**src/rtl/serial_alu_seq_if.sv**
```systemverilog
// Operation request / completion bundle for the bit-serial ALU sequencer.
// The master issues start/op/operands; the slave returns status and the result word.
interface serial_alu_seq_if #(
  parameter int WIDTH = 32
);
  logic             start;
  logic [2:0]       op;
  logic [WIDTH-1:0] a;
  logic [WIDTH-1:0] b;
  logic             busy;
  logic             done;
  logic [WIDTH-1:0] result;
  logic             carry_out;
  logic             overflow;
  logic             zero;
  logic             op_err;

  modport master (
    output start, op, a, b,
    input  busy, done, result, carry_out, overflow, zero, op_err
  );

  modport slave (
    input  start, op, a, b,
    output busy, done, result, carry_out, overflow, zero, op_err
  );
endinterface

```
**src/rtl/serial_alu_seq.sv**
```systemverilog
// Bit-serial ALU sequencer: feeds operands LSB-first through an external 1-bit
// ALU slice, one bit per cycle, and assembles the result word and status flags.
//
// state | meaning
// IDLE  | waiting for start; illegal op pulses op_err
// RUN   | WIDTH cycles, one operand bit per cycle through the slice
// DONE  | one-cycle completion, result and flags valid
module serial_alu_seq #(
  parameter int WIDTH = 32
) (
  input  logic                clk,
  input  logic                rst_n,
  serial_alu_seq_if.slave     bus,
  output logic                slice_a,
  output logic                slice_b,
  output logic [2:0]          slice_op,
  output logic                slice_cin,
  output logic                slice_less,
  input  logic                slice_result,
  input  logic                slice_cout
);
  localparam int CW = $clog2(WIDTH);

  typedef enum logic [1:0] {IDLE, RUN, DONE} state_t;

  state_t           state;
  logic [WIDTH-1:0] a_sh, b_sh, res_sh;
  logic [CW-1:0]    cnt;
  logic             carry;
  logic [2:0]       op_q;

  logic             run, is_arith, is_sub, last, ovf_nxt, op_legal;
  logic [WIDTH-1:0] sum_word, final_word;

  assign run      = (state == RUN);
  assign is_arith = op_q[1];
  assign is_sub   = op_q[2];
  assign last     = (cnt == CW'(WIDTH - 1));
  assign op_legal = (bus.op == 3'b000) || (bus.op == 3'b001) || (bus.op == 3'b010) ||
                    (bus.op == 3'b110) || (bus.op == 3'b111);

  // carry flop holds the carry into the current bit, i.e. into the MSB on the last cycle
  assign ovf_nxt    = is_arith & (carry ^ slice_cout);
  assign sum_word   = {slice_result, res_sh[WIDTH-1:1]};
  assign final_word = (op_q == 3'b111) ? {{(WIDTH-1){1'b0}}, slice_result ^ ovf_nxt} : sum_word;

  assign slice_a    = run & a_sh[0];
  assign slice_b    = run & b_sh[0];
  assign slice_cin  = run & carry;
  assign slice_op   = run ? (is_sub ? 3'b110 : op_q) : 3'b000;
  assign slice_less = 1'b0;

  always_ff @(posedge clk or negedge rst_n) begin
    if (!rst_n) begin
      state         <= IDLE;
      a_sh          <= '0;
      b_sh          <= '0;
      res_sh        <= '0;
      cnt           <= '0;
      carry         <= 1'b0;
      op_q          <= 3'b000;
      bus.busy      <= 1'b0;
      bus.done      <= 1'b0;
      bus.op_err    <= 1'b0;
      bus.result    <= '0;
      bus.carry_out <= 1'b0;
      bus.overflow  <= 1'b0;
      bus.zero      <= 1'b0;
    end else begin
      bus.op_err <= 1'b0;
      case (state)
        IDLE: begin
          if (bus.start) begin
            if (op_legal) begin
              state    <= RUN;
              bus.busy <= 1'b1;
              a_sh     <= bus.a;
              b_sh     <= bus.b;
              res_sh   <= '0;
              cnt      <= '0;
              carry    <= bus.op[2];
              op_q     <= bus.op;
            end else begin
              bus.op_err <= 1'b1;
            end
          end
        end
        RUN: begin
          a_sh   <= a_sh >> 1;
          b_sh   <= b_sh >> 1;
          res_sh <= sum_word;
          carry  <= slice_cout;
          cnt    <= cnt + 1'b1;
          if (last) begin
            state         <= DONE;
            bus.done      <= 1'b1;
            bus.result    <= final_word;
            bus.carry_out <= is_arith & slice_cout;
            bus.overflow  <= ovf_nxt;
            bus.zero      <= (final_word == '0);
          end
        end
        DONE: begin
          state    <= IDLE;
          bus.busy <= 1'b0;
          bus.done <= 1'b0;
        end
        default: state <= IDLE;
      endcase
    end
  end
endmodule

```
**src/flat_wrapper.sv**
```systemverilog
// flat-port wrapper written by rule: the top's interface ports become plain ports
module serial_alu_seq_flat 
#(
  parameter int WIDTH = 32
)
  (clk, rst_n, slice_a, slice_b, slice_op, slice_cin, slice_less, slice_result, slice_cout, bus_start, bus_op, bus_a, bus_b, bus_busy, bus_done, bus_result, bus_carry_out, bus_overflow, bus_zero, bus_op_err);
  serial_alu_seq_if #(.WIDTH(WIDTH)) bus_i ();
  input  logic clk;
  input  logic rst_n;
  output logic slice_a;
  output logic slice_b;
  output logic [2:0] slice_op;
  output logic slice_cin;
  output logic slice_less;
  input  logic slice_result;
  input  logic slice_cout;
  input wire logic [$bits(bus_i.start)-1:0] bus_start;
  input wire logic [$bits(bus_i.op)-1:0] bus_op;
  input wire logic [$bits(bus_i.a)-1:0] bus_a;
  input wire logic [$bits(bus_i.b)-1:0] bus_b;
  output wire logic [$bits(bus_i.busy)-1:0] bus_busy;
  output wire logic [$bits(bus_i.done)-1:0] bus_done;
  output wire logic [$bits(bus_i.result)-1:0] bus_result;
  output wire logic [$bits(bus_i.carry_out)-1:0] bus_carry_out;
  output wire logic [$bits(bus_i.overflow)-1:0] bus_overflow;
  output wire logic [$bits(bus_i.zero)-1:0] bus_zero;
  output wire logic [$bits(bus_i.op_err)-1:0] bus_op_err;
  assign bus_i.start = bus_start;
  assign bus_i.op = bus_op;
  assign bus_i.a = bus_a;
  assign bus_i.b = bus_b;
  assign bus_busy = bus_i.busy;
  assign bus_done = bus_i.done;
  assign bus_result = bus_i.result;
  assign bus_carry_out = bus_i.carry_out;
  assign bus_overflow = bus_i.overflow;
  assign bus_zero = bus_i.zero;
  assign bus_op_err = bus_i.op_err;
  serial_alu_seq #(.WIDTH(WIDTH)) u_core (.clk(clk), .rst_n(rst_n), .bus(bus_i), .slice_a(slice_a), .slice_b(slice_b), .slice_op(slice_op), .slice_cin(slice_cin), .slice_less(slice_less), .slice_result(slice_result), .slice_cout(slice_cout));
endmodule
```
**config.mk**
```make
export PLATFORM = asap7
export DESIGN_NAME = serial_alu_seq_flat
export DESIGN_NICKNAME = d
export VERILOG_FILES = /design/src/rtl/serial_alu_seq_if.sv /design/src/rtl/serial_alu_seq.sv /design/src/flat_wrapper.sv
export SDC_FILE = /design/constraint.sdc
export NUM_CORES = 1
export LEC_CHECK = 0
export BUFFER_PORTS_ARGS = -buffer_cell BUFx3_ASAP7_75t_R
export CAP_MARGIN = 10
export CORE_ASPECT_RATIO = 1.2
export CORE_MARGIN = 0.5
export CORE_UTILIZATION = 50
export CORNER = BC
export DETAILED_ROUTE_END_ITERATION = 8
export GPL_TIMING_DRIVEN = 0
export PLACE_DENSITY = 0.73
export SLEW_MARGIN = 20
export SYNTH_ARGS = -nofsm -noshare
export SYNTH_HDL_FRONTEND = slang
export SYNTH_SLANG_ARGS = --single-unit
export TNS_END_PERCENT = 20
```
**constraint.sdc**
```tcl
# times in ps, capacitances in fF
create_clock -name clk -period 480 [get_ports clk]
set_clock_uncertainty 20 [all_clocks]
set_input_delay 96 -clock clk [delete_from_list [all_inputs] [get_ports clk]]
set_output_delay 96 -clock clk [all_outputs]
set_load 2 [all_outputs]
```
==> results of run 1 <==
## through the flow
stage	cells	hold WS (ps)	total power [µW]	utilization
after floorplan	742	16.9	1530	-
after global placement	971	17.9	1690	0.605
after detailed placement	973	18.1	1710	0.608
after CTS	1004	18.3	2140	0.633
after global routing	1004	19.3	2200	0.633
final	1004	18.0	2130	0.633
## registers in the layout, summed over array words and instances (netlist names), 2 cells and up
signal and cells:
u_core.a_sh 32, u_core.b_sh 32, u_core.bus.result 32, u_core.cnt 5
u_core.op_q 3, u_core.res_sh 31, u_core.state 2
## layer usage
metal	routed length [µm]	up-vias	global-route usage
M6	0	0	0
M7	0	-	0
M4	148	72	0.0230
M1	-	2508	-
M2	638	3825	0.231
M3	1030	428	0.232
M5	48	0	0.0275
## critical path, delay by kind of cell, from the launching register on
family | cells | cell delay, ps
buf+inv | 6 | 130
flops | 1 | 42
simple gates | 2 | 29
## power by group through the flow
stage,Clock (µW),Sequential (µW),Combinational (µW)
after floorplan,0,858,672
after global placement,0,880,809
after detailed placement,0,883,824
after CTS,439,875,826
after global routing,454,888,861
final,434,876,823
## kinds of logic (layout without fill, tap and decap cells)
logic type | count (synthesis) | in the layout
AO/OA/AOI/OAI | 218 | 218
XOR/XNOR | 2 | 2
other | 2 | 145
buffers and inverters | 99 | 247
flip-flops | 144 | 144
AND/OR/NAND/NOR | 134 | 134
## path summary, 6_finish.rpt
kind                                                endpoint  slack, ps
max                                                  slice_a         97
min                        u_core.bus.result[11]$_DFFE_PN0P_         18
max reg2reg                u_core.bus.result[29]$_DFFE_PN0P_        249
min reg2reg                u_core.bus.result[11]$_DFFE_PN0P_         18
max in group asynchronous        u_core.a_sh[29]$_DFFE_PN0P_        286
min in group asynchronous  u_core.bus.result[19]$_DFFE_PN0P_         27
## layout by cell type (no fill, tap or decap), types with 10 or more instances in the layout
| cell type | n |
|---|---|
| DFFASRHQNx1 | 144 |
| TIEHIx1 | 144 |
| BUFx3 | 125 |
| NAND2x1 | 68 |
| OA211x2 | 65 |
| AOI21x1 | 63 |
| INVx1 | 49 |
| OAI21x1 | 36 |
| OR3x1 | 34 |
| OAI22x1 | 32 |
| BUFx2 | 26 |
| BUFx10 | 16 |
| AO21x1 | 11 |
| AND3x1 | 10 |
## cell type report
class / instances / area, µm² / area share
Buffer: 48 / 4.55 / 0.0363
Clock inverter: 8 / 0.642 / 0.00512
Clock buffer: 23 / 4.33 / 0.0346
Tap cell: 114 / 3.32 / 0.0265
Multi-Input combinational cell: 354 / 38.5 / 0.307
Timing Repair Buffer: 117 / 10.7 / 0.0856
Inverter: 51 / 2.27 / 0.0182
Tie cell: 145 / 6.34 / 0.0506
Sequential cell: 144 / 54.6 / 0.436
==> metrics.yaml, run 1 <==
overflow: 0
synth_ff_type: "DFFASRHQNx1"
startpoint: "u_core.state[0]$_DFFE_PN0P_"
htreeDepth: 4
grt_max_degree: 58
critPathArrivalTime_ps: 267
status: "finished clean"
cp.required_ps: 364
synth_adder_area_share: 0
final_area_um2: 125
postCtsSetupBuffers: 0
num_rows: 57
seq_power_share: 0.411
dieHeight_um: 16.5
drc_errors: 0
finalCritPeriodShare: 0.798
nets: 950
slowest_stage: "DFFASRHQNx1"
worst_pin_slew_ps: 146
finalSetupViolCount: 0
power_frac_comb: 0.386
synthSimpleGateAreaFrac: 0.120
cpMostUsedCell: "BUFx3"
grt_pass1_vias: 6719
clock_latency_ps: 61
routabilityCongestion: 0.548
grt_util_all_layers: 0.105
firstDrtPassIters: 4
synth_comb_area_leader: "compound AO/OA/AOI/OAI gates"
crit_chain: "INVx1, NAND2x1, BUFx3, BUFx3, BUFx4f, BUFx4f, NOR2x1, BUFx3"
finalHoldViolations: 0
hp-start: "u_core.bus.result[11]$_DFFE_PN0P_"
cts_tree: "built"
synth_top_area_share: 0.546
power_density_nw_per_um2: 17000
avgViaCountPerCell: 6.81
synth_largest_area_cell: "DFFASRHQNx1"
antenna-diode-count: 0
final-max-slew-violation-count: 0
tns_ps: 0
dieWidth_um: 13.9
switching_power_uw: 775
async_flop_share: 1.00
fmax_mhz: 2610
worstSetupStartpointType: "register"
die-area_um2: 229
synth.area.top_cells: "DFFASRHQNx1 (55%), OA211x2 (7.6%), AOI21x1 (7.4%), NAND2x1 (6.0%), OAI22x1 (4.7%)"
placedInstanceArea_um2: 120
peakVddDrop_mv: 4.23
p_leak_uw: 0.0592
p_int_uw: 1360
hold_path.class: "register to register"
portBuffers: 115
pre_cts_ws_ps: 160
synth_most_common_cell: "DFFASRHQNx1"
hold_depth: 1
r2r_start: "u_core.cnt[1]$_DFFE_PN0P_"
clock-root-buffer: "BUFx4"
ys_ff_latch: 144
synth_compound_area_frac: 0.261
dr_total_vias: 6833
layout_setup_ws_ps: 96.9
drt-total-wl_um: 1870
wl_per_cell_um: 1.86
initial_core_util: 0.505
switching_share: 0.363
drt_iter0_drc: 217
crit_fanout: 10
drive_above_1_share: 0.313
rsz0062_at_grt: "false"
cts_resized: 0
clkPwrFrac: 0.203
max-cap-violations: 0
cts_num_sinks: 144
syn_to_final_growth_pct: 25.3
synth_area_um2: 100
grt_pass1_wl_um: 3140
cts_hold_buf: 0
netlist_instances: 599
synth.distinct_cells: 33
crit_path_max_incr_delay_ps: 42
seq_area_frac_synth: 0.546
core-area_um2: 198
cp-end-kind: "primary output"
synth-xor-area-share: 0.00321
dp_hpwl_um: 1420
fillers: 1005
cts_max_path_buffers: 2
drt.antenna.violating_nets: 0
relSlewSlack: 0.545
crit_type: "register to primary output"
numCtsBuffers: 17
min_period_ps: 383
synthTopCellsByCount: "DFFASRHQNx1 (144), NAND2x1 (68), OA211x2 (65)"
rr_worst_depth: 7
clk_pin_slew_worst_paths_ps: 11
io_pins: 117
postSynthAreaPerCell_um2: 0.167
yosysWarnings: 1
(Power assumes the default switching activity.)
==> run 2, diff against run 1 <==
PLACE_DENSITY = 0.76   (was 0.73)
clock period = 309 ps   (was 480 ps; I/O delays follow)
==> metrics.yaml, run 2 (synthesized netlist as in run 1, its figures left out) <==
slowest_stage: "DFFASRHQNx1"
fin_total_pwr_uw: 3310  # +55%
grt_pass1_wl_um: 3010  # -4.1%
avgViaCountPerCell: 6.72  # -1.2%
drc_errors: 0  # unchanged
m3_length_um: 971  # -5.9%
seq_power_share: 0.411  # about the same
cp.required_ps: 227  # -137 ps
final-max-slew-violation-count: 0  # unchanged
htreeDepth: 4  # unchanged
crit_path_max_incr_delay_ps: 40  # -3 ps
min_period_ps: 287
wl_m2_um: 620  # -2.8%
fmax_mhz: 3490
numCtsBuffers: 17  # unchanged
power_frac_comb: 0.385  # about the same
syn_to_final_growth_pct: 25.9
final_cell_mix: "DFFASRHQNx1 (144), TIEHIx1 (144), BUFx3 (124)"
finalHoldViolations: 0  # unchanged
drive_above_1_share: 0.319  # +0.00571
drt.antenna.violating_nets: 0  # unchanged
dieHeight_um: 16.5  # unchanged
fillers: 997  # -0.80%
wl_m4_um: 148  # unchanged
utilization: 0.636  # +0.00295
clock-root-buffer: "BUFx4"
worstSetupStartpointType: "register"
antenna-diode-count: 0  # unchanged
portBuffers: 115  # unchanged
cts_tree: "built"
critPathArrivalTime_ps: 205  # -62 ps
switching_power_uw: 1220  # +57%
io_pins: 117  # unchanged
grt_max_degree: 145  # +150%
cpMostUsedCell: "BUFx3"
die-area_um2: 229  # unchanged
finalCritPeriodShare: 0.928
grt_util_all_layers: 0.100  # -0.00478
clock_latency_ps: 63  # +2 ps
status: "finished clean"
top_layer: "M5"
reg.largest.list: "u_core.a_sh x32, u_core.b_sh x32, u_core.bus.result x32"
power_density_nw_per_um2: 26300  # +54%
cts_num_sinks: 144  # unchanged
cts_max_path_buffers: 2  # unchanged
crit_type: "register to primary output"
routabilityCongestion: 0.551  # +0.53%
grt_pass1_vias: 6593  # -1.9%
drt-total-wl_um: 1800  # -3.9%
peakVddDrop_mv: 6.76  # +60%
drt_iter0_drc: 177  # -18%
firstDrtPassIters: 3  # -1
initial_core_util: 0.505  # unchanged
placedInstanceArea_um2: 120  # -0.53%
wl_per_cell_um: 1.78  # -4.4%
max-cap-violations: 0  # unchanged
switching_share: 0.368  # +0.00498
num_rows: 57  # unchanged
worst_pin_slew_ps: 99.9  # -45.6 ps
clk_pin_slew_worst_paths_ps: 12  # about the same
p_int_uw: 2090  # +54%
dp_hpwl_um: 1360  # -4.8%
rsz0062_at_grt: "false"
crit_chain: "BUFx3, NAND2x1, BUFx6f, NOR2x1, BUFx3"
p_leak_uw: 0.0596  # +0.79%
pre_cts_ws_ps: 24.6  # -135 ps
finalSetupViolCount: 0  # unchanged
dieWidth_um: 13.9  # unchanged
core-area_um2: 198  # unchanged
nets: 955  # +0.53%
final_area_um2: 126  # +0.47%
overflow: 0  # unchanged
cp-end-kind: "primary output"
crit_fanout: 37  # +27
dr_total_vias: 6792  # -0.60%
layout_setup_ws_ps: 22.3  # -74.5 ps
relSlewSlack: 0.688  # +0.143
clkPwrFrac: 0.203  # about the same
tns_ps: 0  # unchanged
hold_path.class: "input pin to register"
run 2: changes by cell type in the layout (fill, tap and decap cells not counted), sizes merged:
cell,before,now
BUF,188,191
INV,59,62
run 2: layout make-up:
cell class                      instances  area [µm²]  area share
Sequential cell                       144        54.6       0.434
Multi-Input combinational cell        354        38.5       0.306
Timing Repair Buffer                  125        11.6      0.0919
Tie cell                              145        6.34      0.0504
Buffer                                 45        4.29      0.0341
Clock buffer                           21        3.98      0.0316
Tap cell                              114        3.32      0.0264
Inverter                               51        2.29      0.0182
Clock inverter                         11       0.977     0.00776
run 2: worst max-delay path: cells and delay by family (launching register included):
family / cells / cell delay [ps]
flip-flops: 1 / 40
AND/OR/NAND/NOR: 2 / 29
buffers and inverters: 3 / 68
run 2: final timing paths:
kind                                             startpoint                                end  depth (start not counted)  slack (ps)
max                             u_core.state[1]$_DFFE_PN0P_                          slice_cin                          5          22
min                                               bus_a[31]        u_core.a_sh[31]$_DFFE_PN0P_                          3           3
max reg2reg                     u_core.state[1]$_DFFE_PN0P_        u_core.a_sh[11]$_DFFE_PN0P_                          7          67
min reg2reg                u_core.bus.result[4]$_DFFE_PN0P_   u_core.bus.result[4]$_DFFE_PN0P_                          1          18
max in group asynchronous                             rst_n    u_core.bus.overflow$_DFFE_PN0P_                          6         156
min in group asynchronous                             rst_n  u_core.bus.result[20]$_DFFE_PN0P_                          4          12
run 2: repair_timing:
action | 4_1_cts | 5_1_grt
endpoints found under the setup margin | 3 | 3
pin swaps | 0 | 1
hold buffers | 3 | 3
endpoints found under the hold margin | 4 | 12
setup buffers | 0 | 1
gates resized for setup | 4 | 2
run 2: power by group through the flow:
| stage | Combinational [µW] | Sequential [µW] | Clock (µW) |
|---|---|---|---|
| after floorplan | 1040 | 1330 | 0 |
| after global placement | 1250 | 1370 | 0 |
| after detailed placement | 1270 | 1370 | 0 |
| after CTS | 1270 | 1360 | 677 |
| after global routing | 1330 | 1380 | 700 |
| final | 1270 | 1360 | 672 |
run 2: routing by layer:
layer | up-vias | GRT usage
M7 | - | 0
M6 | 0 | 0
M5 | 0 | 0.0286
M4 | 74 | 0.0263
M3 | 410 | 0.215
M2 | 3789 | 0.222
M1 | 2519 | -
run 2: per-stage QoR:
stage / hold slack, ps / cells
after floorplan: 16.9 / 742
after global placement: 17.9 / 971
after detailed placement: 18.2 / 971
after CTS: 2.18 / 1004
after global routing: 0.914 / 1010
final: 2.91 / 1010
==> run 3, diff against run 2 <==
CTS_BUF_LIST = BUFx8_ASAP7_75t_R   (was not set)
SKIP_LAST_GASP = 1   (was not set)
==> metrics.yaml, run 3 (synthesized netlist as in run 1, its figures left out) <==
rsz0062_at_grt: "false"
avgViaCountPerCell: 6.77  # +0.70%
power_density_nw_per_um2: 25600  # -2.4%
cts_num_sinks: 144  # unchanged
clk_pin_slew_worst_paths_ps: 12  # about the same
drt-total-wl_um: 1790  # -0.28%
routabilityCongestion: 0.551  # unchanged
wl_m4_um: 152  # +2.7%
numCtsBuffers: 17  # unchanged
cp-end-kind: "primary output"
grt_max_degree: 145  # unchanged
tns_ps: 0  # unchanged
critPathArrivalTime_ps: 218  # +13 ps
cts_max_path_buffers: 2  # unchanged
grt_pass1_vias: 6556  # -0.56%
finalCritPeriodShare: 0.970  # +0.0421
wl_per_cell_um: 1.78  # +0.42%
power_frac_comb: 0.399  # +0.014
r2r_slack_ps: 68  # +2 ps
crit_type: "register to primary output"
dieHeight_um: 16.5  # unchanged
fin_total_pwr_uw: 3190  # -3.6%
die-area_um2: 229  # unchanged
finalSetupViolCount: 0  # unchanged
num_rows: 57  # unchanged
clkPwrFrac: 0.174  # -0.029
portBuffers: 115  # unchanged
antenna-diode-count: 0  # unchanged
htreeDepth: 4  # unchanged
dr_total_vias: 6792  # unchanged
crit_path_max_incr_delay_ps: 43  # +3 ps
grt_util_all_layers: 0.0998  # -0.000436
syn_to_final_growth_pct: 24.4
initial_core_util: 0.505  # unchanged
core-area_um2: 198  # unchanged
m3_length_um: 965  # -0.62%
cp.required_ps: 227  # about the same
switching_power_uw: 1210  # -0.90%
relSlewSlack: 0.710  # +0.0218
drt_iter0_drc: 193  # +9.0%
finalHoldViolations: 0  # unchanged
switching_share: 0.378  # +0.0102
clock_latency_ps: 48  # -15 ps
wl_m2_um: 616  # -0.65%
fillers: 1013  # +1.6%
p_int_uw: 1980  # -5.1%
cts_hold_buf: 0  # -3
grt_pass1_wl_um: 3000  # -0.23%
drive_above_1_share: 0.310  # -0.00874
clock-root-buffer: "BUFx8"
nets: 948  # -0.73%
worst_pin_slew_ps: 93.0  # -6.98 ps
seq_power_share: 0.427  # +0.016
p_leak_uw: 0.0580  # -2.7%
drt.antenna.violating_nets: 0  # unchanged
peakVddDrop_mv: 6.56  # -2.9%
crit_chain: "INVx1, NAND2x1, BUFx4f, BUFx10, NOR2x1, BUFx3"
max-cap-violations: 0  # unchanged
fmax_mhz: 3340  # -4.3%
min_period_ps: 300  # +13.0 ps
firstDrtPassIters: 4  # +1
status: "finished clean"
dieWidth_um: 13.9  # unchanged
crit_fanout: 19  # -49%
worstSetupStartpointType: "register"
hold_path.class: "input pin to asynchronous set/reset pin"
cts_tree: "built"
io_pins: 117  # unchanged
dp_hpwl_um: 1360  # unchanged
final-max-slew-violation-count: 0  # unchanged
slowest_stage: "DFFASRHQNx1"
drc_errors: 0  # unchanged
reg.largest.list: "u_core.a_sh x32, u_core.b_sh x32, u_core.bus.result x32"
final_cell_mix: "DFFASRHQNx1 (144), TIEHIx1 (144), BUFx3 (123)"
overflow: 0  # unchanged
-- run 3: per-stage QoR --
| stage | std cells | setup slack [ps] | area, µm² | utilization | hold slack [ps] |
|---|---|---|---|---|---|
| finish | 1003 | 9.32 | 124 | 0.629 | 4.09 |
| global route | 1003 | 0.385 | 124 | 0.629 | 2.85 |
| CTS | 1001 | 9.54 | 124 | 0.625 | 4.50 |
| detailed placement | 971 | 24.6 | 120 | 0.605 | 18.2 |
| global placement | 971 | 23.1 | 120 | 0.605 | 17.9 |
| floorplan | 742 | 56.6 | 106 | - | 16.9 |
-- run 3: timing repair --
action	4_1_cts	5_1_grt
endpoints found under the setup margin	3	1
setup buffers	0	0
resized for setup	2	1
endpoints found under the hold margin	0	0
-- run 3: cell type report --
type / count / area, µm² / share of cell area
plain buffers: 46 / 4.46 / 0.0359
clock buffers: 17 / 2.97 / 0.0239
clock inverters: 15 / 1.18 / 0.00950
inverters: 51 / 2.27 / 0.0183
multi-input cells: 354 / 38.5 / 0.309
flip-flops and latches: 144 / 54.6 / 0.439
well taps: 114 / 3.32 / 0.0267
tie cells: 145 / 6.34 / 0.0510
repair buffers: 117 / 10.7 / 0.0862
-- run 3: path summary, 6_finish.rpt --
path,start,to,depth (start not counted)
min in group clk,bus_a[31],u_core.a_sh[31]$_DFFE_PN0P_,2
max in group asynchronous,rst_n,u_core.op_q[0]$_DFFE_PN0P_,2
worst min-delay path,rst_n,u_core.bus.result[20]$_DFFE_PN0P_,1
worst max register to register,u_core.state[0]$_DFFE_PN0P_,u_core.a_sh[20]$_DFFE_PN0P_,7
worst max-delay path,u_core.state[0]$_DFFE_PN0P_,slice_cin,6
worst min register to register,u_core.bus.result[15]$_DFFE_PN0P_,u_core.bus.result[15]$_DFFE_PN0P_,1
-- run 3: routing by layer --
layer	part of all wire	vias to the layer above	global-route usage
M3	0.54	442	0.213
M4	0.085	74	0.0257
M7	0	-	0
M1	-	2505	-
M5	0.031	0	0.0286
M6	0	0	0
M2	0.34	3771	0.222
-- run 3: critical path, delay by kind of cell (launching register included) --
| kind | cells | cell delay (ps) |
|---|---|---|
| buffers and inverters | 4 | 88 |
| and+or+nand+nor | 2 | 31 |
| DFF | 1 | 43 |
-- run 3: power groups by stage --
| stage | Sequential [µW] | Combinational, µW | Clock (µW) |
|---|---|---|---|
| after floorplan | 1330 | 1040 | 0 |
| after global placement | 1370 | 1250 | 0 |
| after detailed placement | 1370 | 1270 | 0 |
| after CTS | 1360 | 1270 | 558 |
| after global routing | 1380 | 1330 | 581 |
| final | 1360 | 1270 | 556 |
